--- config.mk ---
export PLATFORM = ihp-sg13g2
export DESIGN_NAME = mux_out_edge_monitor
export DESIGN_NICKNAME = d
export VERILOG_FILES = /design/src/rtl/mux_out_edge_monitor_pkg.sv /design/src/rtl/mux_out_edge_monitor_sat_counter.sv /design/src/rtl/mux_out_edge_monitor.sv
export SDC_FILE = /design/constraint.sdc
export NUM_CORES = 1
export LEC_CHECK = 0
export ABC_AREA = 1
export BUFFER_PORTS_ARGS = -buffer_cell sg13g2_buf_2
export CAP_MARGIN = 20
export CELL_PAD_IN_SITES_DETAIL_PLACEMENT = 0
export CELL_PAD_IN_SITES_GLOBAL_PLACEMENT = 1
export CORE_ASPECT_RATIO = 1.2
export CORE_MARGIN = 22
export CORE_UTILIZATION = 35
export DETAILED_ROUTE_END_ITERATION = 16
export HOLD_SLACK_MARGIN = 0.02
export MAX_ROUTING_LAYER = Metal4
export PLACE_DENSITY = 0.74
export SETUP_SLACK_MARGIN = 0.4
export SYNTH_ARGS = -nofsm -noshare
export SYNTH_HDL_FRONTEND = slang
export SYNTH_SLANG_ARGS = --single-unit
--- constraint.sdc ---
create_clock -name clk -period 0.8 [get_ports clk]
set_input_delay 0 -clock clk [delete_from_list [all_inputs] [get_ports clk]]
set_output_delay 0 -clock clk [all_outputs]
set_load 0.02 [all_outputs]
--- src/rtl/mux_out_edge_monitor_pkg.sv ---
// Shared types and defaults for the out_q edge monitor.
// Pure declarations: no latency, no flow control.
package mux_mon_pkg;
   typedef enum logic [1:0] {
      DEB_LOW,
      DEB_CHK_HIGH,
      DEB_HIGH,
      DEB_CHK_LOW
   } deb_state_e;

   localparam int STABLE_CYCLES_DEF = 4;
   localparam int CNT_WIDTH_DEF     = 8;
endpackage

--- src/rtl/mux_out_edge_monitor_sat_counter.sv ---
// Saturating event counter with synchronous clear; count and sat update one cycle after inc/clr.
// No backpressure: every inc is taken, clear wins over the old value but not over a same-cycle inc.
module sat_counter #(
   parameter int W = 8
) (
   input  logic         clk,
   input  logic         rst,
   input  logic         clr,
   input  logic         inc,
   output logic [W-1:0] cnt,
   output logic         sat
);
   logic [W-1:0] base;
   logic [W-1:0] nxt;

   always_comb begin
      base = clr ? '0 : cnt;
      nxt  = base;
      if (inc && (base != '1)) nxt = base + W'(1);
   end

   // sat tracks the next count so it asserts in the same cycle the count hits max
   always_ff @(posedge clk) begin
      if (rst) begin
         cnt <= '0;
         sat <= 1'b0;
      end else begin
         cnt <= nxt;
         sat <= (nxt == '1);
      end
   end
endmodule

--- src/rtl/mux_out_edge_monitor.sv ---
// Sync + debounce of upstream out_q, edge pulses, saturating counts and a valid/ready snapshot port.
// Level/pulse at edge STABLE_CYCLES+2; snapshot held while valid && !ready. Option: FALL_COUNT_EN.
module mux_out_edge_monitor
   import mux_mon_pkg::*;
#(
   parameter int STABLE_CYCLES = STABLE_CYCLES_DEF,
   parameter int CNT_WIDTH     = CNT_WIDTH_DEF,
`ifdef FALL_COUNT_EN
   localparam int SNAP_W       = 2 * CNT_WIDTH
`else
   localparam int SNAP_W       = CNT_WIDTH
`endif
) (
   input  logic                 clk,
   input  logic                 rst,
   input  logic                 in_q,
   input  logic                 in_clear,
   input  logic                 in_snap_req,
   input  logic                 in_snap_ready,
   output logic                 out_level,
   output logic                 out_rise,
`ifdef FALL_COUNT_EN
   output logic                 out_fall,
`endif
   output logic [CNT_WIDTH-1:0] out_count,
   output logic                 out_sat,
   output logic                 out_snap_valid,
   output logic [SNAP_W-1:0]    out_snap_data
);
   localparam int SW = $clog2(STABLE_CYCLES);
   localparam logic [SW-1:0] STAB_LAST = SW'(STABLE_CYCLES - 1);

   logic          s1;
   logic          s2;
   deb_state_e    state;
   logic [SW-1:0] stab_cnt;
   logic [SNAP_W-1:0] snap_src;

   always_ff @(posedge clk) begin
      if (rst) begin
         s1 <= 1'b0;
         s2 <= 1'b0;
      end else begin
         s1 <= in_q;
         s2 <= s1;
      end
   end

   // A level change needs STABLE_CYCLES consecutive agreeing samples of s2
   always_ff @(posedge clk) begin
      if (rst) begin
         state     <= DEB_LOW;
         stab_cnt  <= '0;
         out_level <= 1'b0;
         out_rise  <= 1'b0;
`ifdef FALL_COUNT_EN
         out_fall  <= 1'b0;
`endif
      end else begin
         out_rise <= 1'b0;
`ifdef FALL_COUNT_EN
         out_fall <= 1'b0;
`endif
         case (state)
            DEB_LOW: begin
               if (s2) begin
                  state    <= DEB_CHK_HIGH;
                  stab_cnt <= SW'(1);
               end
            end
            DEB_CHK_HIGH: begin
               if (!s2) begin
                  state <= DEB_LOW;
               end else if (stab_cnt == STAB_LAST) begin
                  state     <= DEB_HIGH;
                  out_level <= 1'b1;
                  out_rise  <= 1'b1;
               end else begin
                  stab_cnt <= stab_cnt + SW'(1);
               end
            end
            DEB_HIGH: begin
               if (!s2) begin
                  state    <= DEB_CHK_LOW;
                  stab_cnt <= SW'(1);
               end
            end
            DEB_CHK_LOW: begin
               if (s2) begin
                  state <= DEB_HIGH;
               end else if (stab_cnt == STAB_LAST) begin
                  state     <= DEB_LOW;
                  out_level <= 1'b0;
`ifdef FALL_COUNT_EN
                  out_fall  <= 1'b1;
`endif
               end else begin
                  stab_cnt <= stab_cnt + SW'(1);
               end
            end
            default: state <= DEB_LOW;
         endcase
      end
   end

   sat_counter #(.W(CNT_WIDTH)) u_rise_cnt (
      .clk (clk),
      .rst (rst),
      .clr (in_clear),
      .inc (out_rise),
      .cnt (out_count),
      .sat (out_sat)
   );

`ifdef FALL_COUNT_EN
   logic [CNT_WIDTH-1:0] fall_count;
   logic                 fall_sat;

   sat_counter #(.W(CNT_WIDTH)) u_fall_cnt (
      .clk (clk),
      .rst (rst),
      .clr (in_clear),
      .inc (out_fall),
      .cnt (fall_count),
      .sat (fall_sat)
   );

   assign snap_src = {fall_count, out_count};
`else
   assign snap_src = out_count;
`endif

   // A request is only honoured when the slot is free or being drained this cycle
   always_ff @(posedge clk) begin
      if (rst) begin
         out_snap_valid <= 1'b0;
         out_snap_data  <= '0;
      end else if (!out_snap_valid) begin
         if (in_snap_req) begin
            out_snap_valid <= 1'b1;
            out_snap_data  <= snap_src;
         end
      end else if (in_snap_ready) begin
         if (in_snap_req) out_snap_data <= snap_src;
         else             out_snap_valid <= 1'b0;
      end
   end
endmodule
--- ihp-sg13g2_excerpts/config.mk ---
# Some lines of ihp-sg13g2/config.mk
# The design's config.mk overrides what is set with ?=.
export DONT_USE_CELLS += \
sg13g2_lgcp_1 \
sg13g2_sighold \
sg13g2_slgcp_1 \
sg13g2_dfrbp_2
export CORE_MARGIN ?= 17.5
export PLACE_DENSITY ?= 0.65
export MIN_ROUTING_LAYER    ?= Metal2
export MAX_ROUTING_LAYER    ?= Metal5
--- ihp-sg13g2_excerpts/tech.lef ---
# Some lines of ihp-sg13g2/lef/sg13g2_tech.lef
LAYER Metal1
  TYPE ROUTING ;
  DIRECTION HORIZONTAL ;
  PITCH 0.42 ;
  WIDTH 0.16 ;
END Metal1
LAYER Metal2
  TYPE ROUTING ;
  DIRECTION VERTICAL ;
  PITCH 0.48 ;
  WIDTH 0.20 ;
END Metal2
LAYER Metal3
  TYPE ROUTING ;
  DIRECTION HORIZONTAL ;
  PITCH 0.42 ;
  WIDTH 0.20 ;
END Metal3
LAYER Metal4
  TYPE ROUTING ;
  DIRECTION VERTICAL ;
  PITCH 0.48 ;
  WIDTH 0.20 ;
END Metal4
LAYER Metal5
  TYPE ROUTING ;
  DIRECTION HORIZONTAL ;
  PITCH 0.42 ;
  WIDTH 0.20 ;
END Metal5
# Some lines of ihp-sg13g2/lef/sg13g2_stdcell.lef
SITE CoreSite
  CLASS CORE ;
  SIZE 0.48 BY 3.78 ;
END CoreSite
--- ihp-sg13g2_excerpts/setRC.tcl ---
# Some lines of ihp-sg13g2/setRC.tcl
# Resistance in kohm and capacitance in pF, per um of wire. Final timing uses extracted values instead.
set_layer_rc -layer Metal2 -resistance 2.53519E-03 -capacitance 1.69121E-04
set_layer_rc -layer Metal3 -resistance 1.54329E-03 -capacitance 1.82832E-04
set_layer_rc -layer Metal4 -resistance 6.31424E-04 -capacitance 1.66454E-04
set_layer_rc -layer Metal5 -resistance 6.84051E-04 -capacitance 8.57431E-05
set_wire_rc -signal -resistance 2.07259E-03 -capacitance 1.73072E-04
set_wire_rc -clock -resistance 2.48603E-03 -capacitance 1.44812E-04
--- ihp-sg13g2_excerpts/cells.lib ---
/* Excerpt of the cell library that the flow read, with its values unchanged. Cells: for some kinds
   of gate, the type with the most instances after synthesis of run 1. It also covers part of the
   worst setup path after layout of run 1. Some of that path's arcs have their delay table, with
   only the index points near the path's slews and loads. Everything else is left out. */
/* ihp-sg13g2/lib/sg13g2_stdcell_typ_1p20V_25C.lib */
library (sg13g2_stdcell_typ_1p20V_25C) {
  delay_model : table_lookup;
  capacitive_load_unit (1,pf);
  leakage_power_unit : "1pW";
  time_unit : "1ns";
  voltage_unit : "1V";
  nom_temperature : 25;
  nom_voltage : 1.2;
  operating_conditions (sg13g2_stdcell_typ_1p20V_25C) {
    process : 1;
    temperature : 25;
    voltage : 1.2;
  }
  lu_table_template (TIMING_DELAY_7x7ds1) {
    variable_1 : input_net_transition;
    variable_2 : total_output_net_capacitance;
  }
  cell (sg13g2_a21oi_1) {
    area : 9.072;
    cell_leakage_power : 114.477;
    pin (Y) {
      direction : "output";
      function : "!((A1*A2)+B1)";
      max_capacitance : 0.3;
    }
    pin (A1) {
      direction : "input";
      capacitance : 0.00301392;
      rise_capacitance : 0.00298592;
      fall_capacitance : 0.00304192;
    }
    pin (A2) {
      direction : "input";
      capacitance : 0.00304949;
      rise_capacitance : 0.00309582;
      fall_capacitance : 0.00300316;
    }
    pin (B1) {
      direction : "input";
      capacitance : 0.00287829;
      rise_capacitance : 0.0029488;
      fall_capacitance : 0.00280779;
    }
  }
  cell (sg13g2_a21oi_2) {
    area : 14.5152;
    pin (Y) {
      direction : "output";
      function : "!((A1*A2)+B1)";
      max_capacitance : 0.6;
      timing () {
        related_pin : "A1";
        timing_sense : negative_unate;
        timing_type : combinational;
        cell_rise (TIMING_DELAY_7x7ds1) {
          index_1 ("0.0186, 0.0966, 0.174");
          index_2 ("0.001, 0.0468");
          values ( \
            "0.0426892, 0.17852", \
            "0.0672979, 0.210893", \
            "0.0802396, 0.238021" \
          );
        }
      }
    }
    pin (A1) {
      direction : "input";
      capacitance : 0.00581304;
      rise_capacitance : 0.00575811;
      fall_capacitance : 0.00586796;
    }
    pin (A2) {
      direction : "input";
      capacitance : 0.00608028;
      rise_capacitance : 0.00617136;
      fall_capacitance : 0.0059892;
    }
    pin (B1) {
      direction : "input";
      capacitance : 0.00564011;
      rise_capacitance : 0.00578165;
      fall_capacitance : 0.00549856;
    }
  }
  cell (sg13g2_dfrbpq_1) {
    area : 48.9888;
    cell_leakage_power : 510.516;
    pin (Q) {
      direction : "output";
      function : "IQ";
      max_capacitance : 0.3;
    }
    pin (CLK) {
      direction : "input";
      capacitance : 0.00276968;
      rise_capacitance : 0.00296935;
      fall_capacitance : 0.00253673;
    }
    pin (D) {
      direction : "input";
      capacitance : 0.00141962;
      rise_capacitance : 0.00140953;
      fall_capacitance : 0.00142972;
    }
    pin (RESET_B) {
      direction : "input";
      capacitance : 0.00508666;
      rise_capacitance : 0.00509659;
      fall_capacitance : 0.00507838;
    }
    ff (IQ,IQN) {
      clear : "RESET_B'";
      clocked_on : "CLK";
      next_state : "D";
    }
  }
  cell (sg13g2_inv_1) {
    area : 5.4432;
    cell_leakage_power : 63.0032;
    pin (Y) {
      direction : "output";
      function : "!(A)";
      max_capacitance : 0.3;
    }
    pin (A) {
      direction : "input";
      capacitance : 0.00286745;
      rise_capacitance : 0.0029192;
      fall_capacitance : 0.00281571;
    }
  }
  cell (sg13g2_inv_2) {
    area : 7.2576;
    pin (Y) {
      direction : "output";
      function : "!(A)";
      max_capacitance : 0.6;
      timing () {
        related_pin : "A";
        timing_sense : negative_unate;
        timing_type : combinational;
        cell_fall (TIMING_DELAY_7x7ds1) {
          index_1 ("0.0186, 0.0966, 0.174");
          index_2 ("0.001, 0.0468");
          values ( \
            "0.0173028, 0.0716669", \
            "0.0342181, 0.117249", \
            "0.0429622, 0.15119" \
          );
        }
      }
    }
    pin (A) {
      direction : "input";
      capacitance : 0.00567488;
      rise_capacitance : 0.0057764;
      fall_capacitance : 0.00557335;
    }
  }
  cell (sg13g2_nand2_1) {
    area : 7.2576;
    cell_leakage_power : 81.2456;
    pin (Y) {
      direction : "output";
      function : "!(A*B)";
      max_capacitance : 0.3;
    }
    pin (A) {
      direction : "input";
      capacitance : 0.00288593;
      rise_capacitance : 0.00292764;
      fall_capacitance : 0.00284422;
    }
    pin (B) {
      direction : "input";
      capacitance : 0.00297812;
      rise_capacitance : 0.00309603;
      fall_capacitance : 0.0028602;
    }
  }
  cell (sg13g2_nand3_1) {
    area : 9.072;
    pin (Y) {
      direction : "output";
      function : "!(A*B*C)";
      max_capacitance : 0.3;
      timing () {
        related_pin : "A";
        timing_sense : negative_unate;
        timing_type : combinational;
        cell_fall (TIMING_DELAY_7x7ds1) {
          index_1 ("0.0186, 0.0966");
          index_2 ("0.001, 0.0234");
          values ( \
            "0.0439296, 0.180243", \
            "0.0694206, 0.217081" \
          );
        }
      }
    }
    pin (A) {
      direction : "input";
      capacitance : 0.00287977;
      rise_capacitance : 0.00291574;
      fall_capacitance : 0.0028438;
    }
    pin (B) {
      direction : "input";
      capacitance : 0.00300949;
      rise_capacitance : 0.00311491;
      fall_capacitance : 0.00290407;
    }
    pin (C) {
      direction : "input";
      capacitance : 0.00297917;
      rise_capacitance : 0.00310025;
      fall_capacitance : 0.00285809;
    }
  }
  cell (sg13g2_nor2b_2) {
    area : 12.7008;
    pin (Y) {
      direction : "output";
      function : "!(A+!B_N)";
      max_capacitance : 0.6;
      timing () {
        related_pin : "A";
        timing_sense : negative_unate;
        timing_type : combinational;
        cell_rise (TIMING_DELAY_7x7ds1) {
          index_1 ("0.0186, 0.0966");
          index_2 ("0.001, 0.0468, 0.078");
          values ( \
            "0.0307219, 0.166918, 0.257092", \
            "0.0513053, 0.202243, 0.292557" \
          );
        }
      }
    }
    pin (A) {
      direction : "input";
      capacitance : 0.00567165;
      rise_capacitance : 0.00582798;
      fall_capacitance : 0.00551533;
    }
    pin (B_N) {
      direction : "input";
      capacitance : 0.00268047;
      rise_capacitance : 0.00272502;
      fall_capacitance : 0.00263592;
    }
  }
  cell (sg13g2_o21ai_1) {
    area : 9.072;
    cell_leakage_power : 126.64;
    pin (Y) {
      direction : "output";
      function : "!((A1+A2)*B1)";
      max_capacitance : 0.3;
    }
    pin (A1) {
      direction : "input";
      capacitance : 0.00337155;
      rise_capacitance : 0.00346418;
      fall_capacitance : 0.00327892;
    }
    pin (A2) {
      direction : "input";
      capacitance : 0.0033406;
      rise_capacitance : 0.00352754;
      fall_capacitance : 0.00315366;
    }
    pin (B1) {
      direction : "input";
      capacitance : 0.00320963;
      rise_capacitance : 0.00329962;
      fall_capacitance : 0.00311964;
    }
  }
}
== Word-level counts from Yosys, hierarchy flattened ==
Cells that the tools add are included.

* Bits in registers: 26
* Bits in latches: 0
* Bits in writable memories: 0
* Bits in read-only memories: 0
* Input bits: 6
* Word-level logic and storage cells: 62
* Memories: 0

* Add/subtract/negate cells: 2
* Multipliers: 0
* Div/mod/pow operators: 0
* Magnitude comparators: 0
* Equality and inequality tests: 15
* Shift operators: 0
* Mux-type cells: 26
* Bitwise operators: 2
* Reduce and logical (&&, ||, !) cells: 7

{| class="wikitable"
|+ Operator list
! operator !! count
|-
| $mux 8 || 5
|-
| $mux 2 || 10
|-
| $pmux 2 s4 || 2
|-
| $ne 2x2->1 const B || 7
|-
| $add 8x1->8 const B || 1
|-
| $eq 8x8->1 const B || 1
|-
| $mux 1 || 8
|-
| $ne 8x8->1 const B || 1
|-
| $reduce_and 4->1 || 2
|-
| $eq 2x2->1 const B || 3
|-
| $ne 3x3->1 const B || 2
|-
| $reduce_and 5->1 || 1
|-
| $reduce_or 3->1 || 1
|-
| $add 2x1->2 const B || 1
|-
| $eq 2x1->1 const B || 1
|-
| $logic_not 2->1 || 1
|-
| $not 1->1 || 2
|-
| $pmux 1 s2 || 1
|-
| $reduce_bool 2->1 || 1
|-
| $logic_and 1x1->1 || 1
|}

== Logic depth before layout (Yosys ltp) ==
Gate-level depths: netlist of run 1.

* Word-level depth: 5
* Depth in mapped cells: 10

== By module ==
Synthesis of run 1 repeated with hierarchy kept, for this count alone.

* Cell total of the unflattened synthesis: 150
* Area total of the unflattened synthesis: 2353.3 µm²

{| class="wikitable"
|+ Modules (own cells, without submodules)
! module !! times used !! cells each !! area an instance (µm²) !! seq. area each (µm²)
|-
| mux_out_edge_monitor || 1 || 87 || 1442.4 || 832.8
|-
| sat_counter || 1 || 63 || 910.8 || 440.9
|}

== Worst setup path after synthesis of run 1 ==
Ideal clock, no wire load.

* Path type: register to register
* From: register u_rise_cnt.cnt[1]
* To: register u_rise_cnt.sat
* Arrival: 0.890 ns
* Data required time: 0.682 ns
* Setup slack: -0.209 ns
* Stages on the path, launching flop included: 9
* Path buffers: 0
* Clock period less this slack: 1.009 ns
* Cell sequence: dfrbpq_1 nand2_1 nor2_2 nand2_2 nor3_2 nand3_1 a21oi_2 nand2_2 nor2b_2

* Longest elaborated chain between the ends: 5

{| class="wikitable"
|+ Ends and longest elaborated chain
! element !! RTL line !! RTL
|-
| start: declaration || mux_out_edge_monitor_sat_counter.sv:10 || <nowiki>output logic [W-1:0] cnt,</nowiki>
|-
| start signal: assignment || mux_out_edge_monitor_sat_counter.sv:28 || <nowiki>cnt <= nxt;</nowiki>
|-
| $mux 8 (*) || mux_out_edge_monitor_sat_counter.sv:17 || <nowiki>base = clr ? '0 : cnt;</nowiki>
|-
| parallel branches: the longest is 2 deep, another holds $add 8x1->8 || -- ||
|-
| $mux 8 (*) || mux_out_edge_monitor_sat_counter.sv:19 || <nowiki>if (inc && (base != '1)) nxt = base + W'(1);</nowiki>
|-
| $eq 8x8->1 (*) || mux_out_edge_monitor_sat_counter.sv:29 || <nowiki>sat <= (nxt == '1);</nowiki>
|-
| end signal: assignment || mux_out_edge_monitor_sat_counter.sv:29 ||
|-
| end: declaration || mux_out_edge_monitor_sat_counter.sv:11 || <nowiki>output logic sat</nowiki>
|}

Mark *: on every way between the ends.
A chain may end at the register's enable or synchronous reset.

== Worst setup path after layout of run 1 ==
* From: register u_rise_cnt.cnt[6]
* To: register u_rise_cnt.sat

The elaborated chain is that of the path after synthesis.

== Cells and area after synthesis of run 1, for the excerpt's cell types ==
{| class="wikitable"
|+ Instances and area
! library cell !! count !! area (µm²)
|-
| dfrbpq_1 || 26 || 1273.7
|-
| inv_1 || 18 || 98.0
|-
| nand2_1 || 15 || 108.9
|-
| a21oi_1 || 12 || 108.9
|-
| o21ai_1 || 11 || 99.8
|-
| nand3_1 || 10 || 90.7
|-
| a21oi_2 || 1 || 14.5
|-
| nor2b_2 || 1 || 12.7
|-
| types not in the excerpt (15) || 39 || 388.3
|-
| all cells || 133 || 2195.4
|}

== Cell delays on the worst setup path of the routed design of run 1 ==
With extracted wires. A load is pins plus wire; the timer also models wire resistance, so a delay can differ from the table's value at that load.

* Path type: register to register
* Launch clock arrival: 0.1939 ns

{| class="wikitable"
|+ Arcs
! library cell !! pins !! edge in and out !! wire delay to the input (ns) !! input slew (ns) !! load capacitance (pF) !! arc delay (ns)
|-
| dfrbpq_2 || CLK->Q || rise->fall || 0.0000 || 0.0474 || 0.0071 || 0.1889
|-
| nand3_1 || C->Y || fall->rise || 0.0001 || 0.0253 || 0.0106 || 0.0620
|-
| buf_1 || A->X || rise->rise || 0.0001 || 0.0611 || 0.0048 || 0.0791
|-
| buf_1 || A->X || rise->rise || 0.0000 || 0.0306 || 0.0079 || 0.0750
|-
| inv_2 || A->Y || rise->fall || 0.0001 || 0.0410 || 0.0079 || 0.0315
|-
| nor3_2 || B->Y || fall->rise || 0.0001 || 0.0213 || 0.0084 || 0.0986
|-
| nand3_1 || A->Y || rise->fall || 0.0001 || 0.0896 || 0.0092 || 0.1211
|-
| a21oi_2 || A1->Y || fall->rise || 0.0001 || 0.1048 || 0.0105 || 0.0988
|-
| nand2_2 || A->Y || rise->fall || 0.0001 || 0.0879 || 0.0064 || 0.0604
|-
| nor2b_2 || A->Y || fall->rise || 0.0001 || 0.0430 || 0.0026 || 0.0420
|}

* Arrival: 1.0519 ns
* Data required time: 0.8808 ns
* Setup slack: -0.1711 ns

==> flow_metrics.tcl, run 1 <==
set metrics [dict create \
    synth_most_common_cell "dfrbpq_1" \
    setup_slack_ps -171 \
    root_buffer "buf_4" \
    whs_ps -59.5 \
    grt.overflow.total 0 \
    initial_core_util_pct 36.7 \
    clock_sinks 26 \
    n_fill_cell 312 \
    hp-class "input port to register" \
    drv_fanout 0 \
    grt_max_degree 9 \
    setup_violations 9 \
    critPathRequiredTime_ps 880 \
    cts_buffers 5 \
    final_area_um2 3690 \
    vdd_drop_max_v 0.00564 \
    fmax_mhz 1030 \
    io_buffers 25 \
    core_um2 5990 \
    final-seq-area_um2 1320 \
    via_per_inst 4.81 \
    areaGrowthSynthToFinish_pct 68.1 \
    vias 1163 \
    drc 0 \
    worst_setup_path_start_kind "register" \
    p_sw_share_pct 15.9 \
    grt_pass1_vias 1192 \
    synth.top_cell.area_share_pct 58.0 \
    htree_levels 2 \
    ys_ff_latch 26 \
    place_congestion 0.622 \
    ys.warnings.count 1 \
    place_area_um2 2900 \
    dpl.hpwl_mm 3.51 \
    internal_power_uw 2150 \
    antenna_cells 0 \
    cts_tree "done" \
    skew_ps 10.2 \
    crit_path_max_incr_delay_ps 190 \
    p_seq_share_pct 71.1 \
    worst_slew_pin_slew_ps 210 \
    report.final.hold_viol_count 2 \
    worstSetupPathType "register to register" \
    synthTopCellsByArea "dfrbpq_1 (58%), nand2_1 (5.0%), a21oi_1 (5.0%)" \
    pin_count 26 \
    cts_buffer_depth 2 \
    yosys_most_used_dff "dfrbpq_1" \
    antenna_found_initial 0 \
    insertion_delay_ps 200 \
    endpoint_kind "register" \
    cp_cell_sequence "nand3_1 > buf_1 > buf_1 > inv_2 > nor3_2 > nand3_1 > a21oi_2 > nand2_2 > nor2b_2" \
    postLayoutCoreUtil_pct 61.6 \
    syn_inst 133 \
    p_sw_uw 407 \
    clkPwrFrac_pct 21.4 \
    dr.pass1.iters 4 \
    violations "negative hold slack, negative setup slack" \
    seq_area_frac_synth_pct 58.0 \
    final.period_utilization_pct 121 \
    cp_slowest_cell "dfrbpq_2" \
    pwr-share-comb_pct 7.5 \
    worstPathArrival_ps 1050 \
    die_w_um 116 \
    syn_area_per_cell_um2 16.5 \
    multi_input_area_um2 856 \
    clk_pin_slew_worst_paths_ps 60 \
    dieHeight_um 131 \
    period_needed_ps 971 \
    wl_mm 4.70 \
    grt_use_total_pct 6.02 \
    nets 247 \
    leakage_uw 0.176 \
    die_area_um2 15200 \
    dp_cells 217 \
    ant_nets 0 \
    status "finished with violations" \
    finalMaxSlewViolations 0 \
    drv_cap 0 \
    grt_pass1_wl_mm 7.29 \
    yosysTopAreaCell "dfrbpq_1" \
    tap-cell-count 0 \
    final_layout_size_suffix_gt1_share_pct 43.8 \
    critPathMaxFanout 2 \
    rsz0062_at_grt "yes" \
    syn_area_um2 2200 \
    layout.cells.non_filler 242 \
    relSlewSlack_pct 91.6 \
    total_power_uw 2560 \
    p_per_area_nw_per_um2 693 \
    synth_common_cells "dfrbpq_1 (26), inv_1 (18), nand2_1 (15), a21oi_1 (12), o21ai_1 (11)" \
    ys_types 23 \
    fp-row-count 22 \
    wl_per_cell_um 19.4 \
    dr.first_iter.drc_count 49 \
]
==> power by group through the flow <==
stage	logic [uW]	clock network, uW	registers [uW]
5_1_grt	209	616	1820
6_report	191	548	1820
4_1_cts	185	559	1820
3_5_place_dp	137	0	1830
3_3_place_gp	134	0	1830
2_1_floorplan	75.2	0	1840
==> final timing paths <==
path / start / to / slack, ps / cells after the start
worst min-delay path: in_q / s1 / -60 / 2
worst min register to register: s1 / s2 / 270 / 1
worst max-delay path: u_rise_cnt.cnt[6] / u_rise_cnt.sat / -170 / 9
worst max register to register: u_rise_cnt.cnt[6] / u_rise_cnt.sat / -170 / 9
==> through the flow <==
stage / setup slack [ps] / setup TNS, ps
floorplan: -162 / -420
global placement: -163 / -942
detailed placement: -213 / -1170
CTS: -157 / -1010
global route: -238 / -1680
finish: -171 / -1060
==> layer usage <==
layer | wire length [um] | GRT usage (%)
Metal4 | 134 | 0
Metal3 | 1690 | 5.78
Metal2 | 2880 | 12.4
Metal5 | 0 | -
==> sequential cells by signal (all words and copies together) (netlist names) <==
register        cells
s2                  1
s1                  1
stab_cnt            2
state               2
out_rise            1
out_snap_data       8
out_level           1
u_rise_cnt.sat      1
out_snap_valid      1
u_rise_cnt.cnt      8
==> placed cells by master (no fill, tap or decap), drive strengths merged, types with 3 or more instances in the layout <==
master	instances
nor2b	6
nor2	10
nand3	10
dfrbpq	26
buf	85
nand2b	3
o21ai	11
tiehi	26
a21oi	13
nor3	7
inv	21
nand2	19
==> repair_timing <==
item                       in CTS  in global routing
setup buffers                  10                  7
resized for setup              70                  9
hold endpoints to repair        2                  2
pin swaps                      15                  7
setup endpoints to repair      44                 45
==> area by class of cell <==
class	instances	area share, %
Timing Repair Buffer	79	30.2
Clock buffer	6	2.16
Multi-Input combinational cell	84	23.2
Clock inverter	2	0.295
Inverter	19	3.29
Sequential cell	26	35.7
Tie cell	26	5.11
==> worst max-delay path, delay by kind of cell, from the launching register on <==
| family | cells | cell delay (ps) |
|---|---|---|
| DFF | 1 | 190 |
| and+or+nand+nor | 5 | 380 |
| buffers and inverters | 3 | 180 |
| AOI/OAI and AO/OA | 1 | 100 |
==> logic make-up (layout without fill, tap and decap cells) <==
| logic type | after synthesis | count (layout) | share of synthesized area [%] |
|---|---|---|---|
| simple gates | 59 | 59 | 23.8 |
| flops | 26 | 26 | 58.0 |
| compound gates | 24 | 24 | 10.2 |
| buf+inv | 22 | 106 | 7.02 |
| other cells | 1 | 26 | 0.331 |
| xor+xnor | 1 | 1 | 0.661 |
No activity file was read; power rests on OpenSTA's default activity.
==> run 2: changes to the inputs <==
--- a/config.mk
+++ b/config.mk
@@ -15,9 +15,9 @@
 export CORE_UTILIZATION = 35
 export DETAILED_ROUTE_END_ITERATION = 16
 export HOLD_SLACK_MARGIN = 0.02
-export MAX_ROUTING_LAYER = Metal4
 export PLACE_DENSITY = 0.74
 export SETUP_SLACK_MARGIN = 0.4
 export SYNTH_ARGS = -nofsm -noshare
 export SYNTH_HDL_FRONTEND = slang
+export SYNTH_HIERARCHICAL = 1
 export SYNTH_SLANG_ARGS = --single-unit
==> constraint.sdc (replaced) <==
create_clock -name clk -period 0.8 [get_ports clk]
set_input_delay 0.04 -clock clk [delete_from_list [all_inputs] [get_ports clk]]
set_output_delay 0.04 -clock clk [all_outputs]
set_load 0.02 [all_outputs]
==> run 2 against run 1 <==
The flow still finishes with violations (negative hold slack, negative setup slack). Area after synthesis increased by 7.2%. Via count increased by 2.8%. Combinational power increased by 39%. Clock skew decreased by 6.9 ps. Final cell count increased by 7.9%. Routed wire length increased by 3.5%. Synthesized cell count increased by 13%. Sequential share of layout area decreased by 3.2 points. Sequential power about the same. First-iteration DRC count decreased by 16%. Flip-flop and latch count unchanged. Non-clock buffer count increased by 2.
==> flow_metrics.tcl, run 2 <==
set metrics [dict create \
    wl_mm 4.86 \
    fmax_mhz 1040 \
    vdd_drop_max_v 0.00793 \
    worstSetupPathType "register to register" \
    critPathRequiredTime_ps 880 \
    cts_tree "done" \
    core_um2 6470 \
    synth.top_cell.area_share_pct 54.1 \
    grt_pass1_wl_mm 7.44 \
    final_area_um2 4060 \
    synthTopCellsByArea "dfrbpq_1 (54%), nand2_1 (9.9%), nor2_1 (8.6%)" \
    clock_sinks 26 \
    pin_count 26 \
    die_area_um2 15900 \
    hp-start "rst" \
    syn_area_um2 2350 \
    status "finished with violations" \
    initial_core_util_pct 36.4 \
    ys_types 23 \
    busiest_layer "Metal2" \
    final_layout_size_suffix_gt1_share_pct 46.7 \
    worst_setup_path_start_kind "register" \
    setup_slack_ps -159 \
    wl_per_cell_um 18.6 \
    io_buffers 25 \
    skew_ps 3.29 \
    insertion_delay_ps 200 \
    syn_inst 150 \
    synth_common_cells "nand2_1 (32), nor2_1 (28), dfrbpq_1 (26), nand3_1 (9)" \
    yosysTopAreaCell "dfrbpq_1" \
    reg_top3 "out_snap_data x8, u_rise_cnt/cnt x8" \
    final_cell_mix "buf_1 (34), tiehi (26), dfrbpq_2 (25), buf_8 (25), nand2_1 (19)" \
    period_needed_ps 959 \
    drv_fanout 0 \
    critPathMaxFanout 3 \
    final.period_utilization_pct 120 \
    ys.warnings.count 4 \
    htree_levels 2 \
    drv_cap 0 \
    seq_area_frac_synth_pct 54.1 \
    dr.pass1.iters 4 \
    hp-class "input port to register" \
    dp_cells 231 \
    worst_slew_pin_slew_ps 194 \
    antenna_found_initial 0 \
    synth_most_common_cell "nand2_1" \
    yosys_most_used_dff "dfrbpq_1" \
    vias 1196 \
    drc 0 \
    clk_pin_slew_worst_paths_ps 50 \
    report.final.hold_viol_count 2 \
    p_per_area_nw_per_um2 646 \
    dieHeight_um 134 \
    tap-cell-count 0 \
    violations "negative hold slack, negative setup slack" \
    grt.overflow.total 0 \
    cts_buffer_depth 2 \
    ys_ff_latch 26 \
    crit_start "u_rise_cnt/cnt[0]" \
    gr-usage-metal4_pct 0 \
    via_per_inst 4.58 \
    place_congestion 0.489 \
    use_metal3_pct 6.06 \
    grt_use_total_pct 4.32 \
    r2r_start "u_rise_cnt/cnt[0]" \
    setup_violations 9 \
    finalMaxSlewViolations 0 \
    dp_slack_ps -139 \
    grt_max_degree 9 \
    antenna_cells 0 \
    root_buffer "buf_4" \
    syn_area_per_cell_um2 15.7 \
    cts_buffers 5 \
    whs_ps -11.1 \
    grt.metal2_usage_pct 12.0 \
    dr.first_iter.drc_count 41 \
    final_common_cell "buf_1" \
    areaGrowthSynthToFinish_pct 72.6 \
    leakage_uw 0.191 \
    postLayoutCoreUtil_pct 62.8 \
    relSlewSlack_pct 92.2 \
    fp-row-count 23 \
    die_w_um 119 \
    rsz0062_at_grt "yes" \
    layout.cells.non_filler 261 \
    place_area_um2 3040 \
    worstPathArrival_ps 1040 \
    ant_nets 0 \
    dpl.hpwl_mm 3.48 \
    endpoint_kind "register" \
    nets 266 \
    grt_pass1_vias 1234 \
]
-- run 2: cell count changes after synthesis, sizes merged, moves of 2 or more --
cell / previous run / this run
nor2: 10 / 31
nand2: 19 / 34
o21ai: 11 / 0
inv: 19 / 11
nand2b: 3 / 10
a21oi: 13 / 7
nor3: 7 / 5
-- run 2: final timing paths --
check,to,slack (ps),cells after the start
setup / recovery,u_rise_cnt/sat,-160,8
hold reg to reg,s2,270,1
setup reg to reg,u_rise_cnt/sat,-160,8
hold / removal,u_rise_cnt/cnt[7],-10,2
-- run 2: worst max-delay path, stage by stage, from the launching register on --
cell and delay, ps:
dfrbpq_2 200, nand2_2 50, nor2_2 80, nand3_1 120, nor2b_2 90, nand3_1 100
nand2_1 50, nand3_1 80, nor2_1 60
-- run 2: power breakdown --
part / internal, uW / switching [uW]
Clock: 253 / 284
Sequential: 1810 / 17.5
Combinational: 149 / 116
-- run 2: area by class of cell --
cell class | count | area [um2]
multi-input cells | 109 | 1050
inverters | 11 | 85.3
flip-flops and latches | 26 | 1320
clock buffers | 6 | 79.8
repair buffers | 81 | 1330
fillers | 335 | 2410
clock inverters | 2 | 10.9
tie cells | 26 | 189
-- run 2: per-stage QoR --
step                TNS [ps]  power (uW)  hold WS (ps)
global placement        -650        1980           195
global route           -1620        2710         -17.4
finish                  -966        2630         -11.1
floorplan               -246        1930          92.7
detailed placement      -769        1990           197
CTS                     -905        2620         -19.6
-- run 2: logic make-up after synthesis --
family / count (synthesis) / synth area share [%]
other: 2 / 0.617
buffers and inverters: 13 / 5.55
XOR/XNOR: 2 / 1.23
flip-flops: 26 / 54.1
AND/OR/NAND/NOR: 100 / 35.5
AO/OA/AOI/OAI: 7 / 2.93
-- run 2: routing by layer --
| layer | routed length [um] | vias to the layer above |
|---|---|---|
| Metal1 | - | 688 |
| Metal2 | 3040 | 496 |
| Metal3 | 1790 | 12 |
| Metal5 | 0 | - |
| Metal4 | 42 | 0 |
-- run 2: repair_timing --
item	4_1_cts	5_1_grt
endpoints found under the setup margin	44	44
setup buffers	14	8
resized for setup	67	18
hold endpoints to repair	4	4
pin swaps	11	12
